File: config.mk
export PLATFORM = asap7
export DESIGN_NAME = ex_mem_reg
export DESIGN_NICKNAME = d
export VERILOG_FILES = /design/src/rtl/ex_mem_reg.sv
export SDC_FILE = /design/constraint.sdc
export NUM_CORES = 1
export LEC_CHECK = 0
export BUFFER_PORTS_ARGS = -buffer_cell BUFx2_ASAP7_75t_R
export CAP_MARGIN = 5
export CORE_MARGIN = 0.75
export CORE_UTILIZATION = 45
export CORNER = TC
export CTS_CLUSTER_DIAMETER = 40
export CTS_CLUSTER_SIZE = 10
export DETAILED_ROUTE_END_ITERATION = 8
export PLACE_DENSITY_LB_ADDON = 0.2
export SLEW_MARGIN = 10
export SYNTH_ARGS = -nofsm -noshare
export SYNTH_HDL_FRONTEND = slang
export SYNTH_SLANG_ARGS = --single-unit
File: constraint.sdc
# times in ps, capacitances in fF
create_clock -name clk -period 788 [get_ports clk]
set_input_delay 39.4 -clock clk [delete_from_list [all_inputs] [get_ports clk]]
set_output_delay 39.4 -clock clk [all_outputs]
set_load 1 [all_outputs]
File: src/rtl/ex_mem_reg.sv
`default_nettype none
// +--------------------------------------------------------------------------+
// | Module      : ex_mem_reg                                                 |
// | Description : EX/MEM pipeline register with valid/ready handshake.       |
// |               Define EX_MEM_SKID_EN for a registered in_ready backed by   |
// |               a skid entry; otherwise a single entry, combinational ready.|
// | Revision    : 1.0  initial release                                       |
// +--------------------------------------------------------------------------+
module ex_mem_reg (
  input  logic        clk,
  input  logic        reset,
  input  logic        in_valid,
  output logic        in_ready,
  input  logic [31:0] in_alu_result,
  input  logic        in_zero,
  input  logic [31:0] in_write_data,
  input  logic [4:0]  in_write_reg,
  input  logic [4:0]  in_ctrl,
  input  logic [31:0] in_branch_target,
  input  logic        flush,
  output logic        out_valid,
  input  logic        out_ready,
  output logic [31:0] out_alu_result,
  output logic        out_zero,
  output logic [31:0] out_write_data,
  output logic [4:0]  out_write_reg,
  output logic [4:0]  out_ctrl,
  output logic [31:0] out_branch_target,
  output logic        out_pc_src
);

  localparam int unsigned c_PAY_W    = 107;
  localparam logic [1:0]  c_ST_EMPTY = 2'd0;
  localparam logic [1:0]  c_ST_ONE   = 2'd1;

  logic [1:0]         r_state;
  logic [c_PAY_W-1:0] r_main;
  logic [c_PAY_W-1:0] w_in_pay;
  logic               w_push;
  logic               w_pop;

  assign w_in_pay = {in_alu_result, in_zero, in_write_data, in_write_reg,
                     in_ctrl, in_branch_target};
  assign w_push   = in_valid && in_ready;
  assign w_pop    = out_valid && out_ready;

  assign out_valid = (r_state != c_ST_EMPTY);

`ifdef EX_MEM_SKID_EN
  localparam logic [1:0] c_ST_TWO = 2'd2;

  logic [c_PAY_W-1:0] r_skid;
  logic [1:0]         w_state_nxt;
  logic               r_in_ready;

  assign in_ready = r_in_ready;

  always_comb begin
    w_state_nxt = r_state;
    case (r_state)
      c_ST_EMPTY: if (w_push) w_state_nxt = c_ST_ONE;
      c_ST_ONE: begin
        if (w_push && !w_pop)      w_state_nxt = c_ST_TWO;
        else if (!w_push && w_pop) w_state_nxt = c_ST_EMPTY;
      end
      c_ST_TWO:   if (w_pop) w_state_nxt = c_ST_ONE;
      default:    w_state_nxt = c_ST_EMPTY;
    endcase
  end

  // Ready is precomputed from the next state so out_ready never reaches in_ready.
  always_ff @(posedge clk or posedge reset) begin
    if (reset) begin
      r_state    <= c_ST_EMPTY;
      r_main     <= '0;
      r_skid     <= '0;
      r_in_ready <= 1'b1;
    end else if (flush) begin
      r_state    <= c_ST_EMPTY;
      r_main     <= '0;
      r_skid     <= '0;
      r_in_ready <= 1'b1;
    end else begin
      r_state    <= w_state_nxt;
      r_in_ready <= (w_state_nxt != c_ST_TWO);
      case (r_state)
        c_ST_EMPTY: if (w_push) r_main <= w_in_pay;
        c_ST_ONE: begin
          if (w_push && w_pop) r_main <= w_in_pay;
          else if (w_push)     r_skid <= w_in_pay;
        end
        c_ST_TWO:   if (w_pop) r_main <= r_skid;
        default: ;
      endcase
    end
  end
`else
  assign in_ready = !out_valid || out_ready;

  always_ff @(posedge clk or posedge reset) begin
    if (reset) begin
      r_state <= c_ST_EMPTY;
      r_main  <= '0;
    end else if (flush) begin
      r_state <= c_ST_EMPTY;
      r_main  <= '0;
    end else if (w_push) begin
      r_state <= c_ST_ONE;
      r_main  <= w_in_pay;
    end else if (w_pop) begin
      r_state <= c_ST_EMPTY;
    end
  end
`endif

  assign {out_alu_result, out_zero, out_write_data, out_write_reg,
          out_ctrl, out_branch_target} = r_main;

  // ctrl[0] is the branch bit.
  assign out_pc_src = out_valid && out_ctrl[0] && out_zero;

endmodule
`default_nettype wire

Word level (Yosys, flattened, before mapping)
Index checks and enable logic that the tools add are counted.
W data, S select, Z words.
{ "classes": {"mux": 5, "reduce_logical": 9} }
{ "op_table": {"columns": ["cell", "n"], "rows": [
  ["$mux W107", 2],
  ["$mux W2", 3],
  ["$logic_and A1 B1 Y1", 4],
  ["$reduce_bool A2 Y1", 2],
  ["$reduce_bool A3 Y1", 1],
  ["$logic_not A1 Y1", 1],
  ["$logic_or A1 B1 Y1", 1]
]} }
{ "totals": {"register_bits": 109, "output_inout_bits": 110} }

Longest topological paths before layout
Gate-level depths: netlist of run 1.
{ "depth": {"ltp_word": 6, "ltp_mapped": 6, "mapped_depth_nobuf": 3} }

Worst setup path before layout of run 1
No wires, ideal clock.
{ "synth_timing": {"path_type": "flip-flop to flip-flop", "startpoint": "reg r_state[0]", "endpoint": "reg r_main[32]", "stages_incl_launch_ff": 7, "path_slack_ps": 577.7, "path_buffers": 3, "arrival_ps": 191.5, "cell_sequence": "DFFASRHQNx1 OA21x2 BUFx6f BUFx6f BUFx6f NOR2x1 OA21x2"} }
{ "synth_via": {"elab_chain_cells": 5} }
{ "synth_rtl": {"columns": ["element", "line_no", "rtl"], "rows": [
  ["start, declared", "36", "logic [1:0] r_state;"],
  ["start signal, assigned", "102", "r_state <= c_ST_EMPTY;"],
  ["start signal, assigned", "105", "r_state <= c_ST_EMPTY;"],
  ["start signal, assigned", "108", "r_state <= c_ST_ONE;"],
  ["$reduce_bool A2 Y1", "47", "assign out_valid = (r_state != c_ST_EMPTY);"],
  ["$logic_not A1 Y1", "98", "assign in_ready = !out_valid || out_ready;"],
  ["$logic_or A1 B1 Y1", "98", null],
  ["$logic_and A1 B1 Y1", "44", "assign w_push = in_valid && in_ready;"],
  ["$reduce_bool A2 Y1 (no source line)", null, null],
  ["end signal, assigned", "109", "r_main <= w_in_pay;"],
  ["end, declared", "37", "logic [c_PAY_W-1:0] r_main;"]
]} }
Every way passes these cells.
A chain may end at the register's enable or synchronous reset.

Final worst setup path of run 1
{ "layout_timing": {"startpoint": "reg r_state[0]", "endpoint": "reg r_main[91]"} }
Same word-level chain as after synthesis.

==> results of run 1 <==
-- registers in the layout, summed over array words and instances, names as in the netlist --
| name | count |
|---|---|
| r_main | 107 |
| r_state | 1 |
-- worst min-delay path, delay by kind of cell --
kind	cells	cell delay, ps
buf+inv	3	42
compound gates	1	9
-- how the worst max path moves through the flow --
stage / start / endpoint / slack [ps]
3_5_place_dp: flush / r_main[95] / 473
3_3_place_gp: flush / r_main[95] / 476
5_1_grt: r_state[0] / r_main[40] / 474
2_1_floorplan: reset / r_main[0] / 461
6_report: r_state[0] / r_main[91] / 473
4_1_cts: r_state[0] / r_main[40] / 501
-- report_power, final --
| group | switching, mW | internal, mW | total [mW] | leakage (nW) |
|---|---|---|---|---|
| combinational | 0.0333 | 0.0373 | 0.0707 | 55.6 |
| clock | 0.0519 | 0.0284 | 0.0803 | 1.71 |
| sequential | 0.00716 | 0.115 | 0.122 | 16.5 |
| total | 0.0924 | 0.181 | 0.273 | 73.8 |
-- cell type report --
class	count	area [µm²]
Clock buffer	11	1.17
Multi-Input combinational cell	324	30.0
Fill cell	1027	74.3
Clock inverter	4	0.306
Tap cell	98	2.86
Sequential cell	108	40.9
Tie cell	108	4.72
Timing Repair Buffer	229	17.2
Inverter	113	4.99
-- layer usage --
| layer | global-route usage [%] | share of wire, % | vias to the layer above |
|---|---|---|---|
| M1 | - | - | 2223 |
| M2 | 20.7 | 39 | 2917 |
| M3 | 15.0 | 43 | 380 |
| M4 | 3.88 | 12 | 122 |
| M5 | 4.25 | 6.1 | 0 |
| M6 | 0 | 0 | 0 |
| M7 | 0 | 0 | - |
-- cell families (layout without fill, tap and decap cells) --
logic type             Yosys count  in the layout
buffers and inverters          149            357
AO/OA/AOI/OAI                  109            109
other                            1            108
AND/OR/NAND/NOR                215            215
flip-flops                     108            108
-- cell usage in the layout (no fill, tap or decap), drive strengths merged --
| master | count |
|---|---|
| NAND2 | 1 |
| OR3 | 1 |
| INV | 117 |
| NOR2 | 106 |
| BUF | 240 |
| TIEHI | 108 |
| DFFASRHQN | 108 |
| OA21 | 107 |
| OR2 | 1 |
| OA211 | 1 |
| AND2 | 106 |
| AOI21 | 1 |
==> out/metrics.csv, run 1 <==
metric,value,unit
ioPinCount,222,
core,176,µm²
slew_violations,0,
path_depth,4,
place_inst,976,
cts_made_buffers,9,
cts_hold_buf,3,
timing.final.ws_setup,473,ps
clkSinkCount,108,
rsz0062_at_grt,no,
cp_top_family,flip-flops,
max_stage_delay,71,ps
hold_path_class,in -> reg,
syn_inst,582,
fmax,3180,MHz
setup_viol,0,
synth_compound_area_share,13.9,%
fin_tns_setup,0,ps
placed_cell_area,100,µm²
dr.pass1.iters,2,
area_growth,27.5,%
wl_m4,188,µm
initial_core_util,45.4,%
ys_types,14,
skew,4.45,ps
wl_m3,671,µm
max_slew_margin,12.0,%
yosysWarnings,1,
clock_latency,66,ps
maxCapViolCount,0,
rows,49,
crit_type,reg -> reg,
fin_area,102,µm²
whs,6.48,ps
crit_arrival,365,ps
wl,1570,µm
period_minus_slack,315,ps
insertedDiodeCount,0,
die_area,220,µm²
crit_path_cell_trace,OA21x2 > BUFx6f > AND2x2 > OA21x2,
synth_top_area_share,51.1,%
reg2reg_slack,473,ps
cpMostUsedCell,OA21x2,
p_leak,73.8,nW
ys_ff_latch,108,
rr_endpoint,r_main[91],
final-hold-violation-count,0,
vias,5642,
layout.nets,1005,
drt-initial-drc-count,169,
grt_overflow,0,
cts_tree,done,
worstReg2RegStart,r_state[0],
gp_congestion,0.549,
cts-root-buf,BUFx4,
final_util,57.9,%
synth_area_leaders,"DFFASRHQNx1 (51%), OA21x2 (14%), AND2x2 (12%)",
yosys.area.top_type,DFFASRHQNx1,
status,completed,
place_hpwl,1120,µm
crit_buf_inv,1,
power.density,2670,nW/µm²
wl_per_cell,1.57,µm
synth_area,80.1,µm²
cp_max_fo,102,
drc,0,
ant_nets,0,
cp.required,838,ps
start_kind,register,
yosys.area_share.simple,23.5,%
synthXorXnorAreaFrac,0,%
htree_levels,3,
holdPathStages,4,
avgViaCountPerCell,5.67,
synth_comb_area_leader,simple AND/OR/NAND/NOR gates,
path_clk_slew,30,ps
drive_gt1_share,51.4,%
r2r_cells,4,
avgSynthCellArea,0.138,µm²
drt-m2-wl,608,µm
ys.flop_type,DFFASRHQNx1,
cts_setup_buffers,0,
track_usage,8.77,%
cts.repair.resized,0,
grt_first_pass_wirelength,2530,µm
dp_slack,473,ps
hp-start,in_valid,
final_cells,995,
grt_pass1_vias,5337,
period_share,40.0,%
die_h,14.8,µm
synthAdderAreaFrac,0,%
end_kind,register,
power,0.273,mW
yosysMostFrequentCell,INVx1,
slowest_stage,DFFASRHQNx1,
portBuffers,221,
async_reset_ff_share,100,%
synth_common_cells,"INVx1 (113), DFFASRHQNx1 (108), OA21x2 (107)",
die_w,14.8,µm
worstMarginPinSlew,282,ps
yosysSeqAreaShare,51.1,%
ir_drop,0.000920,V
cts.path.max_buffers,2,
grt_max_degree,113,
whs_endpoint,r_state[0],
No activity file was read; power rests on OpenSTA's default activity.
==> inputs of run 2 (changes only) <==
clock period = 330 ps   (was 788 ps; I/O delays follow)
==> run 2 against run 1 <==
Against the previous run: sequential cell count stayed put; die area stayed put; highest routed layer unchanged; clock skew is 0.53 ps lower; critical endpoint is now r_main[64]; clock power grew to 2.8 times the previous value; maximum frequency is 2.8% lower; critical path depth stayed put; total power grew to 2.6 times the previous value; final area is 13% higher; sequential power is 140% higher.
==> out/metrics.csv, run 2 (synthesized netlist as in run 1, its figures left out) <==
metric,value,unit,change
status,completed,,
switching_share,31.9,%,-1.9 points
period_share,98.1,%,+58 points
cp.required,392,ps,-445 ps
cts_setup_buffers,0,,unchanged
drc,0,,unchanged
hold_path_class,in -> reg,,
die_w,14.8,µm,unchanged
cts.path.max_buffers,2,,unchanged
drt-initial-drc-count,196,,+16%
layout.nets,1183,,+18%
dr.pass1.iters,3,,+1
seqPwrFrac,40.4,%,-4.3 points
p_comb_share,28.7,%,+2.8 points
hp-start,in_ctrl[1],,
ant_nets,0,,unchanged
top_regs,"r_main (107), r_state (1)",,
intPower,0.492,mW,+170%
drive_gt1_share,59.5,%,+8.1 points
place_hpwl,1160,µm,+4.2%
rsz0062_at_grt,no,,
die_area,220,µm²,unchanged
end_kind,register,,
insertedDiodeCount,0,,unchanged
portBuffers,221,,unchanged
track_usage,9.43,%,+0.66 points
clock_latency,65,ps,about the same
final_util,65.7,%,+7.8 points
top_register,r_main,,
area_growth,44.7,%,
period_minus_slack,324,ps,+8.98 ps
startpoint,r_state[0],,
cts-root-buf,BUFx4,,
place_inst,979,,+0.31%
wl,1780,µm,+14%
grt_max_degree,119,,+5.3%
ioPinCount,222,,unchanged
setup_viol,0,,unchanged
initial_core_util,45.4,%,unchanged
max_slew_margin,8.83,%,-3.2 points
vias,6519,,+16%
layout_common_cells,"BUFx2 (401), INVx1 (111), DFFASRHQNx1 (108), TIEHIx1 (108), OA21x2 (107)",,
clockPowerShare,30.9,%,+1.5 points
grt_overflow,0,,unchanged
skew,3.92,ps,-0.532 ps
cts_made_buffers,9,,unchanged
wl_per_cell,1.52,µm,-3.4%
rows,49,,unchanged
final-hold-violation-count,0,,unchanged
power.density,6230,nW/µm²,+130%
p_leak,87.2,nW,+18%
gp_congestion,0.560,,+1.9%
power,0.722,mW,+160%
worstReg2RegStart,r_state[0],,
worstMarginPinSlew,292,ps,+10.1 ps
timing.final.ws_setup,6.14,ps,-467 ps
core,176,µm²,unchanged
grt_pass1_vias,6080,,+14%
largest_reg_flops,107,,unchanged
cts.repair.resized,0,,unchanged
fmax,3090,MHz,-2.8%
cp_max_fo,96,,-5.9%
clkSinkCount,108,,unchanged
path_clk_slew,31,ps,about the same
cts_tree,done,,
htree_levels,3,,unchanged
layout_commonest_cell,BUFx2,,
crit_type,reg -> reg,,
slew_violations,0,,unchanged
fin_tns_setup,0,ps,unchanged
final_cells,1174,,+18%
ir_drop,0.00224,V,+140%
reg2reg_slack,6,ps,-467 ps
grt_first_pass_wirelength,2770,µm,+9.4%
crit_arrival,386,ps,+21 ps
avgViaCountPerCell,5.55,,-2.1%
maxCapViolCount,0,,unchanged
dp_slack,86.5,ps,-387 ps
start_kind,register,,
die_h,14.8,µm,unchanged
p_sw,0.230,mW,+150%
cts_hold_buf,123,,+120
## run 2: cell types whose count changed in the layout (fill, tap and decap cells not counted), sizes merged
cell	change
BUF	+181
INV	-2
## run 2: critical path, stage by stage (launching register included)
cell and delay [ps]:
DFFASRHQNx1 73, OA21x2 36, BUFx10 32, AND2x2 65, OA21x2 25
## run 2: per-layer routing
| layer | share of wire, % | wire [µm] | vias to the layer above | GRT usage (%) |
|---|---|---|---|---|
| M1 | - | - | 2580 | - |
| M2 | 37 | 665 | 3393 | 21.5 |
| M3 | 47 | 847 | 420 | 18.0 |
| M4 | 11 | 194 | 126 | 3.33 |
| M5 | 4.2 | 75 | 0 | 3.66 |
| M6 | 0 | 0 | 0 | 0 |
| M7 | 0 | 0 | - | 0 |
## run 2: worst paths after layout
kind	end	cells after the start
worst max-delay path	r_main[64]	4
worst min-delay path	r_main[33]	4
worst max register to register	r_main[64]	4
worst min register to register	r_main[95]	2
max in group asynchronous	r_main[2]	5
min in group asynchronous	r_main[101]	4
## run 2: cell type report
cell class | instances | area, µm²
Fill cell | 940 | 60.6
Sequential cell | 108 | 40.9
Timing Repair Buffer | 407 | 30.5
Multi-Input combinational cell | 324 | 30.0
Inverter | 113 | 4.99
Tie cell | 108 | 4.72
Tap cell | 98 | 2.86
Clock buffer | 14 | 1.75
Clock inverter | 2 | 0.160
## run 2: power groups by stage
stage	clock network, mW	logic (mW)	registers [mW]
finish	0.223	0.207	0.292
global route	0.238	0.218	0.293
CTS	0.229	0.195	0.292
detailed placement	0	0.170	0.299
global placement	0	0.169	0.300
floorplan	0	0.124	0.298
## run 2: metrics by stage
step | hold WS, ps | area [µm²]
finish | 4.12 | 116
global route | 0.000284 | 116
CTS | 0.00211 | 112
detailed placement | 33.0 | 101
global placement | 32.7 | 101
floorplan | 11.1 | 84.8
==> inputs of run 3 (changes only) <==
CORE_ASPECT_RATIO = 1.25   (was unset)
CORE_UTILIZATION = 52   (was 45)
==> run 3 against run 2 <==
Against the previous run: maximum frequency is 17% higher; routed wire length is 2.8% higher; first-iteration DRC count is 18% lower; total power is 3.0% lower; non-clock buffer count is 12 higher; setup slack better by 48 ps; combinational power hardly changed; highest routed layer unchanged.
==> out/metrics.csv, run 3 (synthesized netlist as in run 1, its figures left out) <==
metric,value,unit,change
status,completed,,
crit_path_cell_trace,OA21x2 > BUFx10 > AND2x2 > OA21x2,,
cp_top_family,flip-flops,,
cts.path.max_buffers,2,,unchanged
gp_congestion,0.566,,+1.1%
fmax,3630,MHz,+17%
slowest_stage,DFFASRHQNx1,,
fin_tns_setup,0,ps,unchanged
period_share,83.6,%,-15 points
largest_reg_flops,107,,unchanged
max_stage_delay,72,ps,about the same
cts_tree,done,,
cp.required,379,ps,-13 ps
slew_violations,0,,unchanged
cts-root-buf,BUFx4,,
htree_levels,3,,unchanged
initial_core_util,52.6,%,+7.2 points
fin_area,116,µm²,+0.35%
period_minus_slack,276,ps,-48.1 ps
setup_viol,0,,unchanged
top_register,r_main,,
ir_drop,0.00438,V,+96%
path_clk_slew,33,ps,+2 ps
wl_m4,204,µm,+5.2%
rsz0062_at_grt,no,,
ioPinCount,222,,unchanged
layout_commonest_cell,BUFx2,,
place_hpwl,1190,µm,+2.2%
layout_common_cells,"BUFx2 (412), INVx1 (111), DFFASRHQNx1 (108), TIEHIx1 (108), OA21x2 (107)",,
rows,51,,+4.1%
p_leak,87.1,nW,-0.13%
fillers,700,,-26%
clock_latency,68,ps,+3 ps
max_slew_margin,49.1,%,+40 points
core,152,µm²,-14%
top_regs,"r_main (107), r_state (1)",,
end_kind,register,,
vias,6679,,+2.5%
final_util,76.3,%,+11 points
power.density,6020,nW/µm²,-3.4%
dr.pass1.iters,4,,+1
cts.repair.resized,0,,unchanged
final_cells,1189,,+1.3%
drive_gt1_share,59.9,%,+0.41 points
cpMostUsedCell,OA21x2,,
hold_path_class,in -> reg,,
cts_made_buffers,9,,unchanged
portBuffers,221,,unchanged
grt_overflow,0,,unchanged
place_inst,983,,+0.41%
wl_per_cell,1.54,µm,+1.5%
wl_m3,932,µm,+10%
insertedDiodeCount,0,,unchanged
placed_cell_area,101,µm²,-0.12%
grt_first_pass_wirelength,2820,µm,+1.8%
die_w,12.6,µm,-15%
drt-m2-wl,603,µm,-9.3%
layout.nets,1195,,+1.0%
ant_nets,0,,unchanged
maxCapViolCount,0,,unchanged
area_growth,45.2,%,
whs,3.44,ps,-0.683 ps
grt_max_degree,88,,-26%
cts_setup_buffers,0,,unchanged
cp_max_fo,87,,-9.4%
grt_pass1_vias,6331,,+4.1%
skew,5.54,ps,+1.62 ps
die_h,15.4,µm,+3.6%
drc,0,,unchanged
worstMarginPinSlew,163,ps,-129 ps
die_area,194,µm²,-12%
crit_type,reg -> reg,,
wl,1830,µm,+2.8%
crit_buf_inv,1,,unchanged
start_kind,register,,
crit_arrival,325,ps,-61 ps
avgViaCountPerCell,5.62,,+1.2%
clkSinkCount,108,,unchanged
final-hold-violation-count,0,,unchanged
track_usage,11.1,%,+1.7 points
drt-initial-drc-count,161,,-18%
-- run 3: changes by cell type in the layout (fill, tap and decap cells not counted) --
cell    change
BUFx6f      +4
INVx5       +2
BUFx10      -2
INVx3       +1
BUFx2      +11
BUFx24      -1
BUFx8       -2
BUFx3       -2
-- run 3: worst min-delay path: stages --
cell and delay [ps]:
BUFx2 15, BUFx2 17, AND2x2 19, OA21x2 22
-- run 3: what timing repair did --
item | in CTS | in global routing
setup endpoints to repair | 0 | 0
hold endpoints to repair | 155 | 55
hold buffers | 136 | 55
-- run 3: cell type report --
cell class	instances	area, µm²	share of cell area (%)
Inverter	113	4.99	4.29
Tie cell	108	4.72	4.06
Timing Repair Buffer	419	31.2	26.8
Clock inverter	5	0.437	0.376
Clock buffer	10	1.12	0.965
Sequential cell	108	40.9	35.2
Multi-Input combinational cell	324	30.0	25.8
Tap cell	102	2.97	2.56
-- run 3: stage by stage --
| step | worst slack [ps] | total power [mW] |
|---|---|---|
| 6_report | 54.3 | 0.700 |
| 5_1_grt | 43.8 | 0.727 |
| 4_1_cts | 77.5 | 0.689 |
| 3_5_place_dp | 85.9 | 0.468 |
| 3_3_place_gp | 88.1 | 0.466 |
| 2_1_floorplan | 25.5 | 0.421 |
-- run 3: where the power goes --
group	total, mW	internal [mW]	switching [mW]
clock network	0.199	0.0701	0.129
logic	0.209	0.116	0.0923
registers	0.292	0.274	0.0174
total	0.700	0.461	0.239
-- run 3: metal layers --
layer / part of all wire [%] / track usage [%]
M3: 51 / 23.0
M6: 0 / 0
M5: 5.1 / 3.93
M2: 33 / 23.7
M7: 0 / 0
M4: 11 / 4.01
-- run 3: path summary, 6_finish.rpt --
kind                              startpoint         end  slack (ps)  cells past startpoint
min reg2reg                       r_main[95]  r_main[95]          79                      2
max in group asynchronous              reset   r_main[7]         214                      5
min                        in_write_data[17]  r_main[59]           3                      4
min in group asynchronous              reset  r_main[16]           8                      4
max reg2reg                       r_state[0]   r_main[5]          54                      4
max                               r_state[0]   r_main[5]          54                      4
